Note: the PDK is modified. The flow below ran on ASAP7 with modified .lib files, in which the cells' delays, pin capacitances and power were randomly rescaled. The results are therefore not those of the original ASAP7. The other PDK files (.lef, .gds, wire RC) are unchanged.

`src/rtl/fifo_wr_arbiter_pkg.sv`:
```
// Shared definitions for the FIFO write-port arbiter and its helpers.
// The FIFO and the arbiter both default their word width from here.
package fifo_wr_arbiter_pkg;

  // Arbiter FSM encoding
  typedef enum logic {
    ST_IDLE  = 1'b0,
    ST_GRANT = 1'b1
  } arb_state_t;

  // Common defaults; WIDTH must match the FIFO data width
  localparam int DEFAULT_WIDTH     = 16;
  localparam int DEFAULT_NUM_REQ   = 4;
  localparam int DEFAULT_MAX_BURST = 4;

  // (base + off) modulo n, valid for base < n and off <= n
  function automatic int wrap_add(input int base, input int off, input int n);
    int sum;
    sum = base + off;
    if (sum >= n) begin
      sum = sum - n;
    end
    return sum;
  endfunction

endpackage

```
`src/rtl/fifo_wr_arbiter_rr_pick.sv`:
```
// Round-robin pick: searches req starting just after last_idx, wrapping
// around, and returns the first requesting index. Purely combinational.
module fifo_wr_arbiter_rr_pick
  import fifo_wr_arbiter_pkg::*;
#(
  parameter int NUM_REQ = DEFAULT_NUM_REQ,
  parameter int IDX_W   = $clog2(NUM_REQ)
) (
  input  logic [NUM_REQ-1:0] req,
  input  logic [IDX_W-1:0]   last_idx,
  output logic [IDX_W-1:0]   pick_idx,
  output logic               pick_valid
);

  // Candidate gi is the (gi+1)-th index after last_idx, so candidate 0 has
  // the highest priority and last_idx itself (candidate NUM_REQ-1) the lowest.
  logic [IDX_W-1:0]   cand_idx [NUM_REQ];
  logic [NUM_REQ-1:0] cand_hit;

  genvar gi;
  generate
    for (gi = 0; gi < NUM_REQ; gi++) begin : g_cand
      assign cand_idx[gi] = IDX_W'(wrap_add(int'(last_idx), gi + 1, NUM_REQ));
      assign cand_hit[gi] = req[cand_idx[gi]];
    end
  endgenerate

  // Priority encode over the rotated candidates; lowest candidate wins
  always_comb begin
    pick_idx   = '0;
    pick_valid = 1'b0;
    for (int k = NUM_REQ - 1; k >= 0; k--) begin
      if (cand_hit[k]) begin
        pick_idx   = cand_idx[k];
        pick_valid = 1'b1;
      end
    end
  end

endmodule

```
`src/rtl/fifo_wr_arbiter.sv`:
```
// Burst-based round-robin arbiter sharing one FIFO write port between
// NUM_REQ producers. A grant lasts up to MAX_BURST accepted words or until
// the producer drops req; every grant is followed by one IDLE cycle.
module fifo_wr_arbiter
  import fifo_wr_arbiter_pkg::*;
#(
  parameter int NUM_REQ   = DEFAULT_NUM_REQ,
  parameter int WIDTH     = DEFAULT_WIDTH,
  parameter int MAX_BURST = DEFAULT_MAX_BURST,
  parameter int IDX_W     = $clog2(NUM_REQ),
  parameter int CNT_W     = $clog2(MAX_BURST + 1)
) (
  input  logic                     clk,
  input  logic                     rst,
  input  logic [NUM_REQ-1:0]       req,
  input  logic [NUM_REQ*WIDTH-1:0] req_data,
  input  logic                     fifo_full,
  output logic                     fifo_we,
  output logic [WIDTH-1:0]         fifo_data,
  output logic [NUM_REQ-1:0]       ack,
  output logic [NUM_REQ-1:0]       grant,
  output logic                     busy
);

  arb_state_t         state_reg, state_next;
  logic [NUM_REQ-1:0] grant_reg, grant_next;
  logic [IDX_W-1:0]   last_idx_reg, last_idx_next;
  logic [CNT_W-1:0]   burst_cnt_reg, burst_cnt_next;

  logic [WIDTH-1:0]   req_words [NUM_REQ];
  logic [NUM_REQ-1:0] pick_onehot;
  logic [IDX_W-1:0]   pick_idx;
  logic               pick_valid;
  logic               word_ok;
  logic               burst_last;

  genvar gi;
  generate
    for (gi = 0; gi < NUM_REQ; gi++) begin : g_lane
      assign req_words[gi]   = req_data[gi*WIDTH +: WIDTH];
      assign pick_onehot[gi] = (pick_idx == IDX_W'(gi));
      // grant_reg is one-hot in GRANT, so only the owner can see an ack
      assign ack[gi]         = fifo_we & grant_reg[gi];
    end
  endgenerate

  fifo_wr_arbiter_rr_pick #(
    .NUM_REQ (NUM_REQ),
    .IDX_W   (IDX_W)
  ) u_rr_pick (
    .req        (req),
    .last_idx   (last_idx_reg),
    .pick_idx   (pick_idx),
    .pick_valid (pick_valid)
  );

  // While granted, last_idx_reg is the owner's index. fifo_full is used
  // unregistered, so a word is only taken when the FIFO can accept it now.
  assign word_ok    = (state_reg == ST_GRANT) & req[last_idx_reg] & ~fifo_full;
  assign burst_last = (burst_cnt_reg == CNT_W'(MAX_BURST - 1));

  // State register; async reset aborts any burst and parks priority so that
  // producer 0 is searched first
  always_ff @(posedge clk or negedge rst) begin
    if (!rst) begin
      state_reg     <= ST_IDLE;
      grant_reg     <= '0;
      last_idx_reg  <= IDX_W'(NUM_REQ - 1);
      burst_cnt_reg <= '0;
    end else begin
      state_reg     <= state_next;
      grant_reg     <= grant_next;
      last_idx_reg  <= last_idx_next;
      burst_cnt_reg <= burst_cnt_next;
    end
  end

  // Next-state: arbitrate in IDLE, count words and decide release in GRANT
  always_comb begin
    state_next     = state_reg;
    grant_next     = grant_reg;
    last_idx_next  = last_idx_reg;
    burst_cnt_next = burst_cnt_reg;
    case (state_reg)
      ST_IDLE: begin
        if (pick_valid) begin
          state_next     = ST_GRANT;
          grant_next     = pick_onehot;
          last_idx_next  = pick_idx;
          burst_cnt_next = '0;
        end
      end
      ST_GRANT: begin
        if (word_ok) begin
          burst_cnt_next = burst_cnt_reg + CNT_W'(1);
        end
        // Release on a full burst or when the owner stops requesting; a
        // stall on fifo_full alone keeps the grant.
        if ((word_ok && burst_last) || !req[last_idx_reg]) begin
          state_next     = ST_IDLE;
          grant_next     = '0;
          burst_cnt_next = '0;
        end
      end
      default: begin
        state_next     = ST_IDLE;
        grant_next     = '0;
        burst_cnt_next = '0;
      end
    endcase
  end

  // Outputs: write port driven only in GRANT; data bus held at zero otherwise
  always_comb begin
    fifo_we   = 1'b0;
    fifo_data = '0;
    busy      = 1'b0;
    if (state_reg == ST_GRANT) begin
      busy    = 1'b1;
      fifo_we = word_ok;
      if (word_ok) begin
        fifo_data = req_words[last_idx_reg];
      end
    end
  end

  assign grant = grant_reg;

endmodule

```
`config.mk`:
```
export PLATFORM = asap7
export DESIGN_NAME = fifo_wr_arbiter
export DESIGN_NICKNAME = d
export VERILOG_FILES = /design/src/rtl/fifo_wr_arbiter_pkg.sv /design/src/rtl/fifo_wr_arbiter_rr_pick.sv /design/src/rtl/fifo_wr_arbiter.sv
export SDC_FILE = /design/constraint.sdc
export NUM_CORES = 1
export LEC_CHECK = 0
export ABC_AREA = 1
export BUFFER_PORTS_ARGS = -buffer_cell BUFx4_ASAP7_75t_R
export CAP_MARGIN = 20
export CELL_PAD_IN_SITES_DETAIL_PLACEMENT = 0
export CELL_PAD_IN_SITES_GLOBAL_PLACEMENT = 1
export CORE_MARGIN = 1
export CORE_UTILIZATION = 35
export CORNER = TC
export CTS_CLUSTER_SIZE = 14
export DETAILED_ROUTE_END_ITERATION = 16
export PLACE_DENSITY_LB_ADDON = 0.15
export SYNTH_ARGS = -nofsm -noshare
export SYNTH_HDL_FRONTEND = slang
export SYNTH_SLANG_ARGS = --single-unit
export TC_NLDM_LIB_FILES = /design/modified/asap7sc7p5t_AO_RVT_TT_nldm_211120.lib /design/modified/asap7sc7p5t_INVBUF_RVT_TT_nldm_220122.lib /design/modified/asap7sc7p5t_OA_RVT_TT_nldm_211120.lib /design/modified/asap7sc7p5t_SIMPLE_RVT_TT_nldm_211120.lib /design/modified/asap7sc7p5t_SEQ_RVT_TT_nldm_220123.lib
```
`constraint.sdc`:
```
# times in ps, capacitances in fF
create_clock -name clk -period 370 [get_ports clk]
set_input_delay 18.5 -clock clk [delete_from_list [all_inputs] [get_ports clk]]
set_output_delay 18.5 -clock clk [all_outputs]
set_load 2 [all_outputs]
```
`asap7_excerpts/config.mk`:
```
# Some lines of asap7/config.mk
# The design's config.mk overrides what is set with ?=.
export DONT_USE_CELLS          = *x1p*_ASAP7* *xp*_ASAP7*
export DONT_USE_CELLS          += SDF* ICG*
export IO_PLACER_H             ?= M4
export IO_PLACER_V             ?= M5
export MIN_ROUTING_LAYER       ?= M2
export MIN_CLK_ROUTING_LAYER   ?= M4
export MAX_ROUTING_LAYER       ?= M7
```
`asap7_excerpts/tech.lef`:
```
# Some lines of asap7/lef/asap7_tech_1x_201209.lef
LAYER M1
  TYPE ROUTING ;
  DIRECTION VERTICAL ;
  PITCH 0.036 ;
  WIDTH 0.018 ;
END M1
LAYER M2
  TYPE ROUTING ;
  DIRECTION HORIZONTAL ;
  WIDTH 0.018 ;
  PITCH 0.045 0.036 ;
END M2
LAYER M3
  TYPE ROUTING ;
  DIRECTION VERTICAL ;
  PITCH 0.036 ;
  WIDTH 0.018 ;
END M3
LAYER M4
  TYPE ROUTING ;
  DIRECTION HORIZONTAL ;
  PITCH 0.048 ;
  WIDTH 0.024 ;
END M4
LAYER M5
  TYPE ROUTING ;
  DIRECTION VERTICAL ;
  PITCH 0.048 ;
  WIDTH 0.024 ;
END M5
LAYER M6
  TYPE ROUTING ;
  DIRECTION HORIZONTAL ;
  PITCH 0.064 ;
  WIDTH 0.032 ;
END M6
LAYER M7
  TYPE ROUTING ;
  DIRECTION VERTICAL ;
  PITCH 0.064 ;
  WIDTH 0.032 ;
  TYPE ROUTING ;
  DIRECTION VERTICAL ;
END M7
# Some lines of asap7/lef/asap7sc7p5t_28_R_1x_220121a.lef
SITE asap7sc7p5t
  CLASS CORE ;
  SIZE 0.054 BY 0.270 ;
END asap7sc7p5t
```
`asap7_excerpts/setRC.tcl`:
```
# Some lines of asap7/setRC.tcl
# Resistance in kohm and capacitance in fF, per um of wire. Final timing uses extracted values instead.
set_layer_rc -layer M2 -resistance 4.62311E-02 -capacitance 1.84542E-01
set_layer_rc -layer M3 -resistance 3.63251E-02 -capacitance 1.53955E-01
set_layer_rc -layer M4 -resistance 2.03083E-02 -capacitance 1.89434E-01
set_layer_rc -layer M5 -resistance 1.93005E-02 -capacitance 1.71593E-01
set_layer_rc -layer M6 -resistance 1.18619E-02 -capacitance 1.76146E-01
set_layer_rc -layer M7 -resistance 1.25311E-02 -capacitance 1.47030E-01
set_wire_rc -signal -resistance 3.23151E-02 -capacitance 1.73323E-01
set_wire_rc -clock -resistance 5.13971E-02 -capacitance 1.44549E-01
```
`asap7_excerpts/modified/cells.lib`:
```
/* Modified .lib (not the original ASAP7 values) */
/* Excerpt of the modified library that the flow read. Cells: for some kinds of gate, the type with
   the most instances after synthesis of run 1. Some cells of the worst setup path after layout of
   run 1 are included. Some of that path's arcs have their delay table, with only the index points
   near the path's slews and loads. Of an arc's conditions, only those that set its delay on the
   path are kept. Further tables are examples, with their first few index points only. All files
   have the units and conditions of the first. Everything else is left out. */
/* /design/modified/asap7sc7p5t_AO_RVT_TT_nldm_211120.lib (modified) */
library (asap7sc7p5t_AO_RVT_TT_nldm_211120) {
  delay_model : table_lookup;
  capacitive_load_unit (1,ff);
  leakage_power_unit : "1pW";
  time_unit : "1ps";
  voltage_unit : "1V";
  input_threshold_pct_fall : 50;
  input_threshold_pct_rise : 50;
  nom_voltage : 0.7;
  output_threshold_pct_fall : 50;
  output_threshold_pct_rise : 50;
  slew_lower_threshold_pct_fall : 10;
  slew_lower_threshold_pct_rise : 10;
  slew_upper_threshold_pct_fall : 90;
  slew_upper_threshold_pct_rise : 90;
  lu_table_template (delay_template_7x7_x1) {
    variable_1 : input_net_transition;
    variable_2 : total_output_net_capacitance;
  }
  cell (AO21x1_ASAP7_75t_R) {
    area : 0.08748;
    leakage_power () {
      value : 141.96;
    }
    pin (Y) {
      direction : output;
      function : "(A1 * A2) + (B)";
      timing () {
        related_pin : "A1";
        timing_sense : positive_unate;
        timing_type : combinational;
        cell_rise (delay_template_7x7_x1) {
          index_1 ("5, 10");
          index_2 ("0.72, 1.44");
          values ( \
            "13.7994, 16.5078", \
            "14.7163, 17.4234" \
          );
        }
      }
    }
    pin (A1) {
      direction : input;
      capacitance : 0.66723;
    }
    pin (A2) {
      direction : input;
      capacitance : 0.684024;
    }
    pin (B) {
      direction : input;
      capacitance : 0.684884;
    }
  }
}
/* /design/modified/asap7sc7p5t_INVBUF_RVT_TT_nldm_220122.lib (modified) */
library (asap7sc7p5t_INVBUF_RVT_TT_nldm_211120) {
  lu_table_template (delay_template_7x7_x1) {
    variable_1 : input_net_transition;
    variable_2 : total_output_net_capacitance;
  }
  cell (BUFx3_ASAP7_75t_R) {
    area : 0.08748;
    leakage_power () {
      value : 221.007;
    }
    pin (Y) {
      direction : output;
      function : "A";
    }
    pin (A) {
      direction : input;
      capacitance : 0.616998;
    }
  }
  cell (BUFx4_ASAP7_75t_R) {
    area : 0.10206;
    pin (Y) {
      direction : output;
      function : "A";
      timing () {
        related_pin : "A";
        timing_sense : positive_unate;
        timing_type : combinational;
        cell_fall (delay_template_7x7_x1) {
          index_1 ("5, 10, 20");
          index_2 ("2.88, 5.76");
          values ( \
            "36.9904, 42.1318", \
            "39.3307, 44.4422", \
            "44.3762, 49.5054" \
          );
        }
      }
    }
    pin (A) {
      direction : input;
      capacitance : 0.527976;
    }
  }
  cell (BUFx6f_ASAP7_75t_R) {
    area : 0.1458;
    pin (Y) {
      direction : output;
      function : "A";
      timing () {
        related_pin : "A";
        timing_sense : positive_unate;
        timing_type : combinational;
        cell_fall (delay_template_7x7_x1) {
          index_1 ("40, 80");
          index_2 ("23.04, 46.08, 92.16");
          values ( \
            "56.7687, 74.8008, 110.611", \
            "69.2455, 87.3973, 123.078" \
          );
        }
      }
    }
    pin (A) {
      direction : input;
      capacitance : 1.17881;
    }
  }
  cell (INVx1_ASAP7_75t_R) {
    area : 0.04374;
    leakage_power () {
      value : 58.8326;
    }
    pin (Y) {
      direction : output;
      function : "!A";
      timing () {
        related_pin : "A";
        timing_sense : negative_unate;
        timing_type : combinational;
        cell_rise (delay_template_7x7_x1) {
          index_1 ("5, 10");
          index_2 ("0.72, 1.44, 2.88");
          values ( \
            "8.63394, 12.3016, 19.4694", \
            "10.8742, 14.5199, 21.6411" \
          );
        }
      }
    }
    pin (A) {
      direction : input;
      capacitance : 0.576533;
    }
  }
}
/* /design/modified/asap7sc7p5t_OA_RVT_TT_nldm_211120.lib (modified) */
library (asap7sc7p5t_OA_RVT_TT_nldm_211120) {
  lu_table_template (delay_template_7x7_x1) {
    variable_1 : input_net_transition;
    variable_2 : total_output_net_capacitance;
  }
  power_lut_template (power_template_7x7_x1) {
    variable_1 : input_transition_time;
    variable_2 : total_output_net_capacitance;
  }
  cell (OAI21x1_ASAP7_75t_R) {
    area : 0.11664;
    leakage_power () {
      value : 138.684;
    }
    pin (Y) {
      direction : output;
      function : "(!A1 * !A2) + (!B)";
      timing () {
        related_pin : "A1";
        timing_sense : negative_unate;
        timing_type : combinational;
        cell_rise (delay_template_7x7_x1) {
          index_1 ("80, 160, 320");
          index_2 ("1.44, 2.88");
          values ( \
            "41.7092, 53.9398", \
            "55.389, 71.6828", \
            "74.8913, 95.9886" \
          );
        }
      }
      internal_power () {
        related_pin : "B";
        when : "(!A1 * A2)";
        rise_power (power_template_7x7_x1) {
          index_1 ("5, 10");
          index_2 ("0.72, 1.44, 2.88");
          values ( \
            "0.357017, 0.360851, 0.367013", \
            "0.346618, 0.353562, 0.356087" \
          );
        }
      }
    }
    pin (A1) {
      direction : input;
      capacitance : 1.24589;
    }
    pin (A2) {
      direction : input;
      capacitance : 1.0668;
    }
    pin (B) {
      direction : input;
      capacitance : 1.40077;
    }
  }
  cell (OAI22x1_ASAP7_75t_R) {
    area : 0.1458;
    pin (Y) {
      direction : output;
      function : "(!A1 * !A2) + (!B1 * !B2)";
      timing () {
        related_pin : "B2";
        timing_sense : negative_unate;
        timing_type : combinational;
        when : "(A1 * !A2 * !B1)";
        cell_fall (delay_template_7x7_x1) {
          index_1 ("40, 80, 160");
          index_2 ("0.72, 1.44, 2.88");
          values ( \
            "20.9014, 24.6513, 31.4055", \
            "26.4512, 31.3485, 39.8523", \
            "33.1654, 39.7952, 51.1778" \
          );
        }
      }
    }
    pin (A1) {
      direction : input;
      capacitance : 1.1987;
    }
    pin (A2) {
      direction : input;
      capacitance : 1.35318;
    }
    pin (B1) {
      direction : input;
      capacitance : 1.0962;
    }
    pin (B2) {
      direction : input;
      capacitance : 1.2564;
    }
  }
}
/* /design/modified/asap7sc7p5t_SIMPLE_RVT_TT_nldm_211120.lib (modified) */
library (asap7sc7p5t_SIMPLE_RVT_TT_nldm_211120) {
  lu_table_template (delay_template_7x7_x1) {
    variable_1 : input_net_transition;
    variable_2 : total_output_net_capacitance;
  }
  power_lut_template (power_template_7x7_x1) {
    variable_1 : input_transition_time;
    variable_2 : total_output_net_capacitance;
  }
  cell (AND2x2_ASAP7_75t_R) {
    area : 0.08748;
    leakage_power () {
      value : 190.228;
    }
    pin (Y) {
      direction : output;
      function : "(A * B)";
      timing () {
        related_pin : "A";
        timing_sense : positive_unate;
        timing_type : combinational;
        cell_fall (delay_template_7x7_x1) {
          index_1 ("20, 40, 80");
          index_2 ("1.44, 2.88");
          values ( \
            "26.1822, 29.3874", \
            "33.022, 36.3196", \
            "43.2699, 46.8107" \
          );
        }
      }
    }
    pin (A) {
      direction : input;
      capacitance : 0.449493;
    }
    pin (B) {
      direction : input;
      capacitance : 0.489479;
    }
  }
  cell (NAND2x1_ASAP7_75t_R) {
    area : 0.08748;
    leakage_power () {
      value : 89.4108;
    }
    pin (Y) {
      direction : output;
      function : "(!A) + (!B)";
      timing () {
        related_pin : "A";
        timing_sense : negative_unate;
        timing_type : combinational;
        cell_rise (delay_template_7x7_x1) {
          index_1 ("5, 10");
          index_2 ("0.72, 1.44");
          values ( \
            "14.1129, 18.1442", \
            "16.4458, 20.6094" \
          );
        }
      }
    }
    pin (A) {
      direction : input;
      capacitance : 1.04959;
    }
    pin (B) {
      direction : input;
      capacitance : 1.04975;
    }
  }
  cell (NOR2x1_ASAP7_75t_R) {
    area : 0.08748;
    leakage_power () {
      value : 55.8027;
    }
    pin (Y) {
      direction : output;
      function : "(!A * !B)";
      timing () {
        related_pin : "A";
        timing_sense : negative_unate;
        timing_type : combinational;
        cell_rise (delay_template_7x7_x1) {
          index_1 ("5, 10, 20");
          index_2 ("0.72, 1.44");
          values ( \
            "7.40693, 9.64603", \
            "8.60691, 10.8637", \
            "10.5121, 13.0233" \
          );
        }
      }
      internal_power () {
        related_pin : "B";
        rise_power (power_template_7x7_x1) {
          index_1 ("5, 10");
          index_2 ("0.72, 1.44");
          values ( \
            "0.182465, 0.186041", \
            "0.17668, 0.182182" \
          );
        }
      }
    }
    pin (A) {
      direction : input;
      capacitance : 1.26171;
    }
    pin (B) {
      direction : input;
      capacitance : 1.28165;
    }
  }
  cell (OR2x2_ASAP7_75t_R) {
    area : 0.08748;
    leakage_power () {
      value : 97.6209;
    }
    pin (Y) {
      direction : output;
      function : "(A) + (B)";
      timing () {
        related_pin : "A";
        timing_sense : positive_unate;
        timing_type : combinational;
        cell_rise (delay_template_7x7_x1) {
          index_1 ("5, 10");
          index_2 ("1.44, 2.88");
          values ( \
            "18.5032, 21.8771", \
            "20.2675, 23.6573" \
          );
        }
      }
    }
    pin (A) {
      direction : input;
      capacitance : 0.60806;
    }
    pin (B) {
      direction : input;
      capacitance : 0.624917;
    }
  }
  cell (TIEHIx1_ASAP7_75t_R) {
    area : 0.04374;
    leakage_power () {
      value : 0.754076;
    }
    pin (H) {
      direction : output;
      function : "1";
    }
  }
  cell (XOR2x1_ASAP7_75t_R) {
    area : 0.17496;
    leakage_power () {
      value : 294.73;
    }
    pin (Y) {
      direction : output;
      function : "(A * !B) + (!A * B)";
      timing () {
        related_pin : "A";
        timing_sense : positive_unate;
        timing_type : combinational;
        when : "!B";
        cell_rise (delay_template_7x7_x1) {
          index_1 ("5, 10, 20");
          index_2 ("0.72, 1.44, 2.88");
          values ( \
            "18.2209, 21.5628, 27.7868", \
            "20.0334, 23.3098, 29.5541", \
            "23.4409, 26.6847, 32.9076" \
          );
        }
      }
    }
    pin (A) {
      direction : input;
      capacitance : 1.71647;
    }
    pin (B) {
      direction : input;
      capacitance : 1.72052;
    }
  }
}
/* /design/modified/asap7sc7p5t_SEQ_RVT_TT_nldm_220123.lib (modified) */
library (asap7sc7p5t_SEQ_RVT_TT_nldm_220123) {
  lu_table_template (delay_template_7x7) {
    variable_1 : input_net_transition;
    variable_2 : total_output_net_capacitance;
  }
  power_lut_template (passive_power_template_7x1) {
    variable_1 : input_transition_time;
  }
  cell (DFFASRHQNx1_ASAP7_75t_R) {
    area : 0.37908;
    leakage_power () {
      value : 357.808;
    }
    pin (QN) {
      direction : output;
      function : "IQN";
      timing () {
        related_pin : "CLK";
        timing_sense : non_unate;
        timing_type : rising_edge;
        cell_fall (delay_template_7x7) {
          index_1 ("20, 40, 80");
          index_2 ("2.88, 5.76, 11.52");
          values ( \
            "56.3988, 66.8754, 83.74", \
            "60.8196, 71.2993, 88.1759", \
            "67.2319, 77.7144, 94.5937" \
          );
        }
      }
    }
    pin (CLK) {
      direction : input;
      capacitance : 0.435125;
      internal_power () {
        when : "(!D * !RESETN * !SETN * !QN)";
        rise_power (passive_power_template_7x1) {
          index_1 ("5, 10, 20");
          values ( \
            "0.168219, 0.166388, 0.163314" \
          );
        }
      }
    }
    pin (D) {
      direction : input;
      capacitance : 0.527978;
    }
    pin (RESETN) {
      direction : input;
      capacitance : 0.695403;
    }
    pin (SETN) {
      direction : input;
      capacitance : 1.01468;
    }
    ff (IQN,IQNN) {
      clear : "!SETN";
      clocked_on : "CLK";
      next_state : "!D";
      preset : "!RESETN";
    }
  }
}
```
Results with the modified .lib:
# Word-level counts from Yosys, hierarchy flattened
# Index checks and enable logic that the tools add are counted.
op_classes:
  eq_ne: 7
  bitwise: 9
  magnitude_cmp: 10
  addsub: 9
  reduce_logical: 7
  n_mux: 39
op_table:
  columns: ["cell", "n"]
  rows:
  - ["$mux W16", 4]
  - ["$bmux W16 S2", 1]
  - ["$mux W2", 8]
  - ["$lt A2 B3 Y1 const B", 5]
  - ["$mux W1", 13]
  - ["$ge A3 B3 Y1 const B", 4]
  - ["$bmux W1 S2", 5]
  - ["$mux W3", 3]
  - ["$mux W4", 2]
  - ["$pmux W4 S2", 1]
  - ["$sub A2 B1 Y2 const B", 4]
  - ["$add A2 B2 Y3 const B", 2]
  - ["$and A1 B1 Y1", 6]
  - ["$pmux W3 S2", 1]
  - ["$reduce_and A2 Y1", 3]
  - ["$add A2 B3 Y4 const B", 1]
  - ["$eq A2 B2 Y1 const B", 2]
  - ["$ge A4 B3 Y1 const B", 1]
  - ["$add A2 B1 Y3 const B", 1]
  - ["$add A3 B1 Y3 const B", 1]
  - ["$eq A3 B2 Y1 const B", 1]
  - ["$ne A3 B1 Y1 const B", 1]
  - ["$not A2 Y3", 1]
  - ["$eq A2 B1 Y1 const B", 1]
  - ["other kinds (8)", 9]
word_totals:
  in_bits: 71
  reg_bits: 10
  out_inout_bits: 26
  elab_cells: 85

# Logic depth before layout (Yosys ltp)
# Gate-level depths: netlist of run 1.
depth:
  depth_word: 12
  ltp_mapped: 10
  mapped_depth_nobuf: 10

# By module
# A second synthesis of run 1 with hierarchy kept.
hier_totals:
  cells_unflattened: 232
  hier_area_um2: 26.404
modules_own_cells:
  columns: ["mod", "area_each_um2", "instances", "cells_each", "seq_area_each_um2"]
  rows:
  - ["fifo_wr_arbiter", 22.191, 1, 190, 3.791]
  - ["fifo_wr_arbiter_rr_pick", 4.214, 1, 42, 0.000]

# Worst setup path before layout of run 1
# Ideal clock, no wire load.
synth_path:
  path_type: "register to output"
  startpoint: "register last_idx_reg[0]"
  endpoint: "output fifo_data[11]"
  n_path_buf: 3
  slack_ps: 90.3
  path_stages_with_launch: 7
  t_required_ps: 351.5
  t_arrival_ps: 261.2
  cell_sequence: "DFFASRHQNx1 BUFx12f BUFx12f BUFx2 OAI21x1 OAI22x1 AND2x2"
synth_between:
  elab_chain_cells: 6
  elab_cells_between_ends: 10
  cone_classes: "7 x mux; 3 x bitwise"
synth_lines:
  columns: ["item", "line", "text"]
  rows:
  - ["start: declaration", "fifo_wr_arbiter.sv:27", "logic [IDX_W-1:0] last_idx_reg, last_idx_next;"]
  - ["start signal: assignment", "fifo_wr_arbiter.sv:68", "last_idx_reg <= IDX_W'(NUM_REQ - 1);"]
  - ["start signal: assignment", "fifo_wr_arbiter.sv:73", "last_idx_reg <= last_idx_next;"]
  - ["$bmux W1 S2 or $not A2 Y3 (tied branches)", "fifo_wr_arbiter.sv:59, fifo_wr_arbiter.sv:122", null]
  - ["$mux W1 (not written as such) or $bmux W16 S2 (tied branches)", "fifo_wr_arbiter.sv:59, fifo_wr_arbiter.sv:122", null]
  - ["$and A1 B1 Y1 or $mux W16 (tied branches) (2 in a row)", "fifo_wr_arbiter.sv:59, fifo_wr_arbiter.sv:122", null]
  - ["$mux W16 *", "fifo_wr_arbiter.sv:121", "if (word_ok) begin"]
  - ["$mux W16 *", "fifo_wr_arbiter.sv:118", "if (state_reg == ST_GRANT) begin"]
  - ["end: declaration", "fifo_wr_arbiter.sv:19", "output logic [WIDTH-1:0] fifo_data,"]
# Mark *: on every way between the ends. The rest lies on a longest branch, timed or not. The select of a mux whose other input is x is not followed.

# Final worst setup path of run 1
layout_path:
  startpoint: "register last_idx_reg[0]"
  endpoint: "output fifo_data[3]"
# Same word-level chain as after synthesis.

# The excerpt's cells in the synthesized netlist of run 1
synth_cell_usage:
  columns: ["lib_cell", "n", "total_area_um2"]
  rows:
  - ["NOR2x1", 60, 5.249]
  - ["OAI21x1", 32, 3.732]
  - ["AND2x2", 24, 2.100]
  - ["INVx1", 17, 0.744]
  - ["OAI22x1", 16, 2.333]
  - ["AO21x1", 11, 0.962]
  - ["DFFASRHQNx1", 10, 3.791]
  - ["BUFx3", 5, 0.437]
  - ["NAND2x1", 4, 0.350]
  - ["BUFx6f", 3, 0.437]
  - ["XOR2x1", 1, 0.175]
  - ["OR2x2", 1, 0.087]
  - ["TIEHIx1", 1, 0.044]
  - ["other types (15)", 29, 3.951]
  - ["all cells", 214, 24.392]

# Worst setup path after layout of run 1, arc by arc
# Loads are pin plus wire capacitance. Wire resistance can move a delay away from a plain table lookup.
layout_launch:
  path_type: "register to output"
  launch_clock_arrival_ps: 57.0
layout_arcs:
  columns: ["lib_cell", "pins", "edges", "input_wire_delay_ps", "input_slew_ps", "load_cap_fF", "cell_delay_ps", "t_out_ps"]
  rows:
  - ["DFFASRHQNx1", "CLK to QN", "rise to fall", 0.0, 26.5, 4.86, 64.6, 121.7]
  - ["BUFx6f", "A to Y", "fall to fall", 0.6, 42.3, 44.28, 65.3, 187.6]
  - ["OAI21x1", "A1 to Y", "fall to rise", 16.1, 101.1, 1.53, 46.1, 249.8]
  - ["OAI22x1", "B2 to Y", "rise to fall", 0.2, 53.1, 0.49, 21.4, 271.4]
  - ["AND2x2", "A to Y", "fall to fall", 0.0, 25.7, 0.68, 26.4, 297.9]
  - ["BUFx4", "A to Y", "fall to fall", 0.1, 8.0, 2.21, 37.1, 335.1]
layout_capture:
  t_arrival_ps: 335.3
  t_required_ps: 351.5
  slack_ps: 16.2

Results with the modified .lib:
==> results.json, run 1 <==
{
  "layout.nets": 398,
  "syn_to_final_growth_pct": 51.2,
  "viasPerCell": 5.83,
  "worst_clock_skew_ps": 4.48,
  "overflow": 0,
  "fin_crit_sh_pct": 95.6,
  "reg2reg_slack_ps": 38,
  "power_uw": 544,
  "crit_arrival_ps": 335,
  "dr.pass1.iters": 4,
  "fin_crit_ps": 354,
  "fmax_ghz": 2.83,
  "ioPinCount": 97,
  "antenna_cells": 0,
  "htreeDepth": 1,
  "path_cells": "BUFx6f -> OAI21x1 -> OAI22x1 -> AND2x2 -> BUFx4",
  "power_density_nw_per_um2": 14700,
  "insertion_delay_ps": 59,
  "cp_max_fo": 32,
  "largest_reg_flops": 4,
  "clock_path_buffers": 2,
  "yosysSeqAreaShare_pct": 15.5,
  "die_x_um": 10.3,
  "place.gp.congestion": 0.506,
  "synth_cells": 214,
  "drtAntennaViolNets": 0,
  "slew-limit-headroom_pct": 55.2,
  "numCtsBuffers": 3,
  "cts_tree": "done",
  "outcome": "finished, final reports clean",
  "max_cap_viol_count": 0,
  "die_area_um2": 107,
  "syn_area_per_cell_um2": 0.114,
  "vias": 2249,
  "p_leak_nw": 33.7,
  "rows": 30,
  "hold_violations": 0,
  "yosysUniqueCellTypes": 28,
  "cts_root_buffer": "BUFx2",
  "track_usage_pct": 7.37,
  "worst_pin_slew_ps": 143,
  "detail_route.wirelength_um": 654,
  "grt_pass1_wl_mm": 1.02,
  "tns_ps": 0,
  "min_path_type": "primary input to asynchronous set/reset pin",
  "rsz0062_at_grt": "false",
  "initialDrtViolationCount": 58,
  "placement.io_buffers": 96,
  "post-dp-hpwl_um": 517,
  "synth-seq-cells": 10,
  "setup.worst_path.start_class": "flip-flop",
  "slowest_stage": "BUFx6f",
  "cts_num_sinks": 10,
  "drive_gt1_share_pct": 46.9,
  "path_clk_slew_ps": 30,
  "yosysWarnings": 1,
  "cp-end-kind": "output pin",
  "path_class": "flip-flop to output pin",
  "setup_viol": 0,
  "final_util_pct": 54.8,
  "netlist_area_um2": 24.4,
  "drc_errors": 0,
  "peakVddDrop_uv": 4300,
  "drv_slew": 0,
  "cp.required_ps": 352,
  "start_util_pct": 36.2,
  "coreArea_um2": 67.4,
  "die_y_um": 10.3,
  "grt_max_degree": 34,
  "grt_pass1_vias": 2145,
  "critPathMaxStageDelay_ps": 65,
  "wl_per_cell_um": 1.69
}
-- critical path, delay by kind of cell (launching register included) --
kind,cells,cell delay (ps)
AO/OA/AOI/OAI,2,68
buffers and inverters,2,102
flip-flops,1,65
AND/OR/NAND/NOR,1,26
-- cells by family after synthesis --
group,share of synthesized area (%)
xor+xnor,1.37
compound gates,35.7
other cells,0.179
simple gates,36.4
buf+inv,10.8
flops,15.5
-- cells in the final DEF (no fill, tap or decap) --
cell type	instances
AND2x2	24
AND2x4	3
AND3x1	5
AND3x4	1
AO21x1	11
AO31x2	2
AOI211x1	3
AOI21x1	5
BUFx2	6
BUFx3	8
BUFx4	96
BUFx4f	1
BUFx6f	2
BUFx8	1
DFFASRHQNx1	10
INVx1	17
INVx4	2
NAND2x1	4
NOR2x1	58
NOR2x2	4
NOR3x1	1
OA21x2	1
OAI21x1	32
OAI22x1	16
OR2x2	1
TIEHIx1	10
XNOR2x2	1
XOR2x1	1
-- power by group --
group          leakage (nW)  switching (mW)  internal, mW
Clock                 0.479          0.0112       0.00945
Combinational          31.3           0.309         0.168
Sequential             1.96          0.0198        0.0270
-- per-stage QoR --
step / std cells / hold slack, ps / area [um2] / setup WS [ps]
3_3_place_gp: 371 / 39.1 / 35.2 / 50.3
3_5_place_dp: 371 / 39.2 / 35.2 / 52.3
2_1_floorplan: 223 / -2.30 / 24.8 / 90.3
4_1_cts: 383 / 13.4 / 36.4 / 0.110
5_1_grt: 386 / 12.7 / 36.9 / 0.196
6_report: 386 / 13.4 / 36.9 / 16.2
-- synthesized netlist by cell type, drive strengths merged --
master | n | area [um2]
BUF | 14 | 1.74
NOR3 | 1 | 0.160
AND2 | 25 | 2.25
TIEHI | 1 | 0.0437
OAI21 | 32 | 3.73
AND3 | 6 | 0.642
OAI22 | 16 | 2.33
XOR2 | 1 | 0.175
DFFASRHQN | 10 | 3.79
NAND2 | 4 | 0.350
INV | 19 | 0.904
NOR2 | 61 | 5.39
OR2 | 1 | 0.0875
AOI21 | 5 | 0.583
XNOR2 | 1 | 0.160
AOI211 | 3 | 0.525
AO31 | 2 | 0.467
OA21 | 1 | 0.102
AO21 | 11 | 0.962
-- final timing paths --
path | startpoint | endpoint | cells past startpoint
setup / recovery | last_idx_reg[0]$_DFFE_PN1P_ | fifo_data[3] | 5
hold / removal | rst | last_idx_reg[1]$_DFFE_PN1P_ | 3
setup reg to reg | last_idx_reg[0]$_DFFE_PN1P_ | grant[0]$_DFFE_PN0P_ | 11
hold reg to reg | burst_cnt_reg[2]$_DFFE_PN0P_ | burst_cnt_reg[2]$_DFFE_PN0P_ | 1
max in group asynchronous | rst | burst_cnt_reg[1]$_DFFE_PN0P_ | 4
min in group clk | fifo_full | state_reg$_DFF_PN0_ | 3
-- layer usage --
layer / routed length [um] / global-route usage (%)
M7: 0 / 0
M6: 0 / 0
M5: 38 / 3.02
M4: 53 / 1.41
M3: 293 / 13.6
M2: 269 / 18.0
-- layout make-up --
type / count / area [um2]
inverters: 19 / 0.919
repair buffers: 110 / 11.1
flip-flops and latches: 10 / 3.79
fillers: 378 / 30.5
multi-input cells: 173 / 18.5
well taps: 60 / 1.75
tie cells: 10 / 0.437
clock buffers: 4 / 0.394
-- timing repair --
item	in CTS	in global routing
hold buffers	3	0
endpoints found under the hold margin	10	0
pin swaps	1	0
gates resized for setup	2	5
setup endpoints to repair	16	16
gates cloned	1	2
setup buffers	4	1
Note: power is estimated with default switching activity, not from simulation.
==> run 2: changes to the inputs <==
--- a/config.mk
+++ b/config.mk
@@ -12,3 +12,3 @@
 export CELL_PAD_IN_SITES_GLOBAL_PLACEMENT = 1
-export CORE_MARGIN = 1
+export CORE_MARGIN = 2.5
 export CORE_UTILIZATION = 35
==> constraint.sdc (replaced) <==
# times in ps, capacitances in fF
create_clock -name clk -period 370 [get_ports clk]
set_input_delay 37 -clock clk [delete_from_list [all_inputs] [get_ports clk]]
set_output_delay 37 -clock clk [all_outputs]
set_load 2 [all_outputs]
Results with the modified .lib:
==> run 2 against run 1 <==
Design area up 0.87%. Power increased by 1.3%. Non-clock buffer count increased by 3. Final cell count is 0.26% higher. Global-route usage down 2.2 points. First-iteration DRC count fell by 74%. Critical path type unchanged. Critical endpoint is now fifo_data[8]. Highest routed layer unchanged.
==> results.json, run 2 (synthesis results as in run 1) <==
{
  "die_x_um": 13.3,
  "cell_internal_pwr_uw": 212,
  "p_clk_share_pct": 3.7,
  "start_util_pct": 36.4,
  "tns_ps": 0,
  "cts_tree": "done",
  "fin_area_um2": 37.2,
  "swShare_pct": 61.6,
  "setup.worst_path.start_class": "flip-flop",
  "pwr-share-comb_pct": 88.5,
  "worst_clock_skew_ps": 3.52,
  "syn_to_final_growth_pct": 52.5,
  "peakVddDrop_uv": 4060,
  "overflow": 0,
  "path_cells": "BUFx5 -> OAI21x1 -> OAI22x1 -> AND2x2 -> BUFx4",
  "layout.nets": 399,
  "hold_violations": 0,
  "drc_errors": 0,
  "insertion_delay_ps": 57,
  "viasPerCell": 5.86,
  "clock_path_buffers": 2,
  "numCtsBuffers": 3,
  "dr.pass1.iters": 4,
  "path_class": "flip-flop to output pin",
  "final_cells": 387,
  "path_clk_slew_ps": 29,
  "m2_length_um": 305,
  "place_inst": 373,
  "slowest_stage": "BUFx5",
  "drv_slew": 0,
  "dr_wl_m3_um": 320,
  "placed_cell_area_um2": 35.4,
  "grt_pass1_vias": 2117,
  "m4WireLength_um": 85,
  "slew-limit-headroom_pct": 74.2,
  "grt_pass1_wl_mm": 1.19,
  "die_area_um2": 178,
  "detail_route.wirelength_um": 794,
  "drtAntennaViolNets": 0,
  "cts_root_buffer": "BUFx2",
  "setup_viol": 0,
  "outcome": "finished, final reports clean",
  "crit_arrival_ps": 320,
  "grt_max_degree": 21,
  "max_cap_viol_count": 0,
  "post-dp-hpwl_um": 664,
  "cp.required_ps": 333,
  "power_density_nw_per_um2": 14800,
  "fin_crit_sh_pct": 96.5,
  "crit_family": "buffers and inverters",
  "rsz0062_at_grt": "false",
  "fin_crit_ps": 357,
  "cp_max_fo": 16,
  "vias": 2268,
  "p_seq_share_pct": 7.8,
  "critPathMaxStageDelay_ps": 72,
  "antenna_cells": 0,
  "layout_common_cells": "BUFx4, NOR2x1, OAI21x1",
  "cts_num_sinks": 10,
  "initialDrtViolationCount": 15,
  "cp_num_buf_inv": 2,
  "min_path_type": "primary input to asynchronous set/reset pin",
  "largest_reg_flops": 4,
  "layout_commonest_cell": "BUFx4",
  "coreArea_um2": 66.9,
  "htreeDepth": 1,
  "track_usage_pct": 5.20,
  "drive_gt1_share_pct": 46.8,
  "p_sw_uw": 339,
  "ioPinCount": 97,
  "wl_per_cell_um": 2.05,
  "place.gp.congestion": 0.527,
  "final_util_pct": 55.6,
  "cp-end-kind": "output pin",
  "die_y_um": 13.3,
  "worst_pin_slew_ps": 82.4,
  "placement.io_buffers": 96,
  "p_leak_nw": 34.5,
  "fmax_ghz": 2.80,
  "rows": 30,
  "nFillCells": 404
}
-- run 2: cell types whose count changed in the layout (fill, tap and decap cells not counted) --
| cell | delta |
|---|---|
| BUFx6f | +1 |
| INVx4 | -2 |
| BUFx12f | +1 |
| AND2x4 | -1 |
| INVx5 | +1 |
| BUFx2 | -2 |
| BUFx5 | +1 |
| BUFx3 | +1 |
| NOR2x2 | -2 |
| BUFx10 | +1 |
| NOR2x1 | +1 |
| INVx3 | +1 |
-- run 2: area by class of cell --
type,instances,area (um2),share of cell area (%)
clock buffer,4,0.394,1.06
inverter,19,0.919,2.47
multi-input combinational,171,18.1,48.7
sequential,10,3.79,10.2
tap,60,1.75,4.70
tie,10,0.437,1.18
timing repair buffer,113,11.8,31.7
-- run 2: per-layer routing --
metal / vias to the layer above / GRT usage (%) / share of wire (%)
M5: 0 / 3.44 / 10
M6: 0 / 0 / 0
M7: - / 0 / 0
M4: 55 / 2.26 / 11
M1: 921 / - / -
M2: 1150 / 11.4 / 38
M3: 142 / 8.60 / 40
-- run 2: through the flow --
step,hold slack (ps),setup WS (ps),total power [mW]
final,15.2,13.0,0.551
after global routing,14.4,0.545,0.581
after global placement,46.2,39.6,0.509
after detailed placement,46.4,38.5,0.510
after CTS,15.3,0.0659,0.542
after floorplan,16.2,71.8,0.450
-- run 2: power groups by stage --
stage | clock network [mW] | logic, mW | registers [mW]
global placement | 0 | 0.459 | 0.0496
detailed placement | 0 | 0.460 | 0.0492
finish | 0.0205 | 0.488 | 0.0428
floorplan | 0 | 0.413 | 0.0365
CTS | 0.0207 | 0.479 | 0.0422
global route | 0.0220 | 0.516 | 0.0437
-- run 2: path summary, 6_finish.rpt --
kind                                                 to  slack [ps]                          from  cells after the start
setup / recovery                           fifo_data[8]          13   last_idx_reg[1]$_DFFE_PN1P_                      5
hold / removal                     grant[1]$_DFFE_PN0P_          15                           rst                      2
min in group clk                    state_reg$_DFF_PN0_          41                     fifo_full                      3
hold reg to reg            burst_cnt_reg[2]$_DFFE_PN0P_          45  burst_cnt_reg[2]$_DFFE_PN0P_                      1
setup reg to reg                   grant[0]$_DFFE_PN0P_          19   last_idx_reg[0]$_DFFE_PN1P_                     12
max in group asynchronous   last_idx_reg[0]$_DFFE_PN1P_         327                           rst                      2
-- run 2: worst reg2reg max path, stage by stage (launching register included) --
cell and delay (ps):
DFFASRHQNx1 53, BUFx3 43, BUFx3 39, BUFx3 35, NOR2x1 13, NOR2x1 17, INVx1 23, NOR2x1 14
AND3x4 32, NOR2x2 17, INVx1 18, NOR2x1 15, AO31x2 19
-- run 2: what timing repair did --
item	CTS	global route
hold buffers	1	0
endpoints found under the setup margin	17	17
resized for setup	5	8
cloned	0	1
hold endpoints to repair	10	0
setup buffers	5	3
pin swaps	1	1
==> run 3: changes to the inputs <==
- ABC_AREA: 1 -> not set
- CORE_MARGIN: 2.5 -> not set
- CORE_UTILIZATION: 35 -> 31
Results with the modified .lib:
==> run 3 against run 2 <==
Non-clock buffer count shrank 7. Setup slack got worse by 9.8 ps. Maximum frequency decreased by 2.7%. Combinational power fell by 34%. Power down 30%. Critical path depth increased by 1. Final cell count fell by 12%. Synthesized cell count decreased by 17%. Die area shrank 45%. Wire length is 26% lower. First-iteration DRC count increased by 47%. Critical endpoint unchanged. Largest cell class unchanged. Largest power group unchanged.
==> results.json, run 3 <==
{
  "outcome": "finished, final reports clean",
  "netlist_area_um2": 19.3,
  "m2_length_um": 240,
  "peakVddDrop_uv": 3140,
  "synth_area_leaders": "DFFASRHQNx1, AND2x2, AO21x1",
  "m4_usage_pct": 1.82,
  "path_class": "flip-flop to output pin",
  "drc_errors": 0,
  "numCtsBuffers": 3,
  "dr.pass1.iters": 2,
  "clock_path_buffers": 2,
  "cts_num_sinks": 10,
  "yosysMostFrequentCell": "AND2x2",
  "initialDrtViolationCount": 22,
  "synth_top_area_share_pct": 19.6,
  "worst_pin_slew_ps": 63.3,
  "detail_route.wirelength_um": 585,
  "rsz0062_at_grt": "true",
  "post-dp-hpwl_um": 461,
  "path_clk_slew_ps": 25,
  "m3_usage_pct": 13.4,
  "htreeDepth": 1,
  "synth-seq-cells": 10,
  "hold_violations": 0,
  "power_density_nw_per_um2": 12000,
  "m4WireLength_um": 50,
  "layout.nets": 357,
  "die_y_um": 9.89,
  "grt_pass1_wl_um": 929,
  "nFillCells": 369,
  "die_area_um2": 97.9,
  "synth_ff_type": "DFFASRHQNx1",
  "syn_to_final_growth_pct": 66.2,
  "antenna_cells": 0,
  "setup_viol": 0,
  "min_path_type": "primary input to asynchronous set/reset pin",
  "layout_commonest_cell": "BUFx4",
  "synth_common_cells": "AND2x2, AO21x1, OA211x2",
  "use_m2_pct": 17.2,
  "cts_root_buffer": "BUFx2",
  "placement.io_buffers": 96,
  "track_usage_pct": 7.31,
  "cp-end-kind": "output pin",
  "fin_crit_ps": 367,
  "layout_common_cells": "BUFx4, AND2x2, AO21x1",
  "cp.required_ps": 333,
  "die_x_um": 9.89,
  "drtAntennaViolNets": 0,
  "fin_crit_sh_pct": 99.1,
  "grt_max_degree": 37,
  "coreArea_um2": 59.2,
  "slew-limit-headroom_pct": 80.2,
  "setup.worst_path.start_class": "flip-flop",
  "grt_pass1_vias": 2028,
  "synth.largest_area_cell": "DFFASRHQNx1",
  "cts_tree": "done",
  "placed_cell_area_um2": 30.5,
  "ioPinCount": 97,
  "yosysUniqueCellTypes": 28,
  "start_util_pct": 32.6,
  "fin_area_um2": 32.1,
  "grt_busiest_layer": "M2",
  "cp_max_fo": 36,
  "synth_cells": 178,
  "yosysWarnings": 1,
  "crit_arrival_ps": 330,
  "drive_gt1_share_pct": 66.5,
  "rows": 28,
  "insertion_delay_ps": 55,
  "worst_clock_skew_ps": 3.15,
  "vias": 2007,
  "syn_area_per_cell_um2": 0.109,
  "final_util_pct": 54.2,
  "p_leak_nw": 35.9,
  "dr_wl_m3_um": 256,
  "wl_per_cell_um": 1.72,
  "synthArstFlopShare_pct": 100,
  "yosysSeqAreaShare_pct": 19.6,
  "overflow": 0,
  "max_cap_viol_count": 0,
  "place.gp.congestion": 0.509,
  "largest_reg_flops": 4,
  "viasPerCell": 5.90,
  "fmax_ghz": 2.73,
  "drv_slew": 0
}
[run 3: changes by cell type after synthesis, moves of 5 or more]
cell | before | now
OAI21x1 | 32 | 2
AND2x2 | 24 | 39
AO21x1 | 11 | 36
OA211x2 | 0 | 17
BUFx2 | 3 | 8
OAI22x1 | 16 | 4
OR2x2 | 1 | 16
NOR2x1 | 60 | 2
[run 3: critical path, stage by stage (launching register included)]
cell and delay, ps:
DFFASRHQNx1 69, BUFx12f 49, AND2x2 29, AO21x1 18, OR2x2 21, OA211x2 51
BUFx4f 31
[run 3: cells by family (layout without fill, tap and decap cells)]
logic type	count (synthesis)	after routing	share of synthesized area, %
buf+inv	28	125	10.3
simple gates	70	70	32.6
flops	10	10	19.6
compound gates	69	69	37.2
other cells	1	10	0.226
[run 3: per-stage QoR]
stage | cells | setup WS [ps] | power [mW] | setup TNS [ps] | hold WS, ps
after floorplan | 187 | 47.7 | 0.295 | 0 | 16.2
final | 340 | 3.26 | 0.385 | 0 | 17.9
after global placement | 333 | 36.5 | 0.352 | 0 | 44.0
after CTS | 340 | 3.72 | 0.381 | 0 | 16.9
after global routing | 340 | -4.69 | 0.405 | -39.9 | 16.3
after detailed placement | 333 | 35.9 | 0.353 | 0 | 44.1
[run 3: metal layers]
layer  share of wire (%)  vias to the layer above
M3                    44                      131
M1                     -                      811
M4                   8.5                       48
M2                    41                     1017
M5                   6.5                        0
M6                     0                        0
M7                     0                        -
[run 3: layout make-up]
type / instances / area (um2) / share of cell area [%]
tie cells: 10 / 0.437 / 1.36
inverters: 16 / 0.889 / 2.77
repair buffers: 106 / 11.6 / 36.3
multi-input cells: 139 / 13.5 / 42.0
flip-flops and latches: 10 / 3.79 / 11.8
well taps: 56 / 1.63 / 5.09
clock buffers: 3 / 0.219 / 0.681
[run 3: final timing paths]
| kind | startpoint | endpoint | slack [ps] | cells past startpoint |
|---|---|---|---|---|
| max reg2reg | last_idx_reg[0]$_DFFE_PN1P_ | last_idx_reg[1]$_DFFE_PN1P_ | 76 | 6 |
| max | last_idx_reg[1]$_DFFE_PN1P_ | fifo_data[8] | 3 | 6 |
| min | rst | grant[1]$_DFFE_PN0P_ | 18 | 2 |
| min in group clk | fifo_full | burst_cnt_reg[2]$_DFFE_PN0P_ | 42 | 4 |
| min reg2reg | burst_cnt_reg[2]$_DFFE_PN0P_ | burst_cnt_reg[2]$_DFFE_PN0P_ | 44 | 1 |
| max in group asynchronous | rst | last_idx_reg[1]$_DFFE_PN1P_ | 324 | 2 |
[run 3: what timing repair did]
item	4_1_cts	5_1_grt
endpoints found under the setup margin	16	16
hold endpoints to repair	10	0
pin swaps	18	1
setup buffers	3	0
resized for setup	26	16
hold buffers	1	0
[run 3: report_power, final]
| part | internal [mW] | total [mW] | switching (mW) |
|---|---|---|---|
| registers | 0.0290 | 0.0476 | 0.0186 |
| clock network | 0.00454 | 0.0141 | 0.00955 |
| logic | 0.160 | 0.323 | 0.163 |
| total | 0.194 | 0.385 | 0.191 |
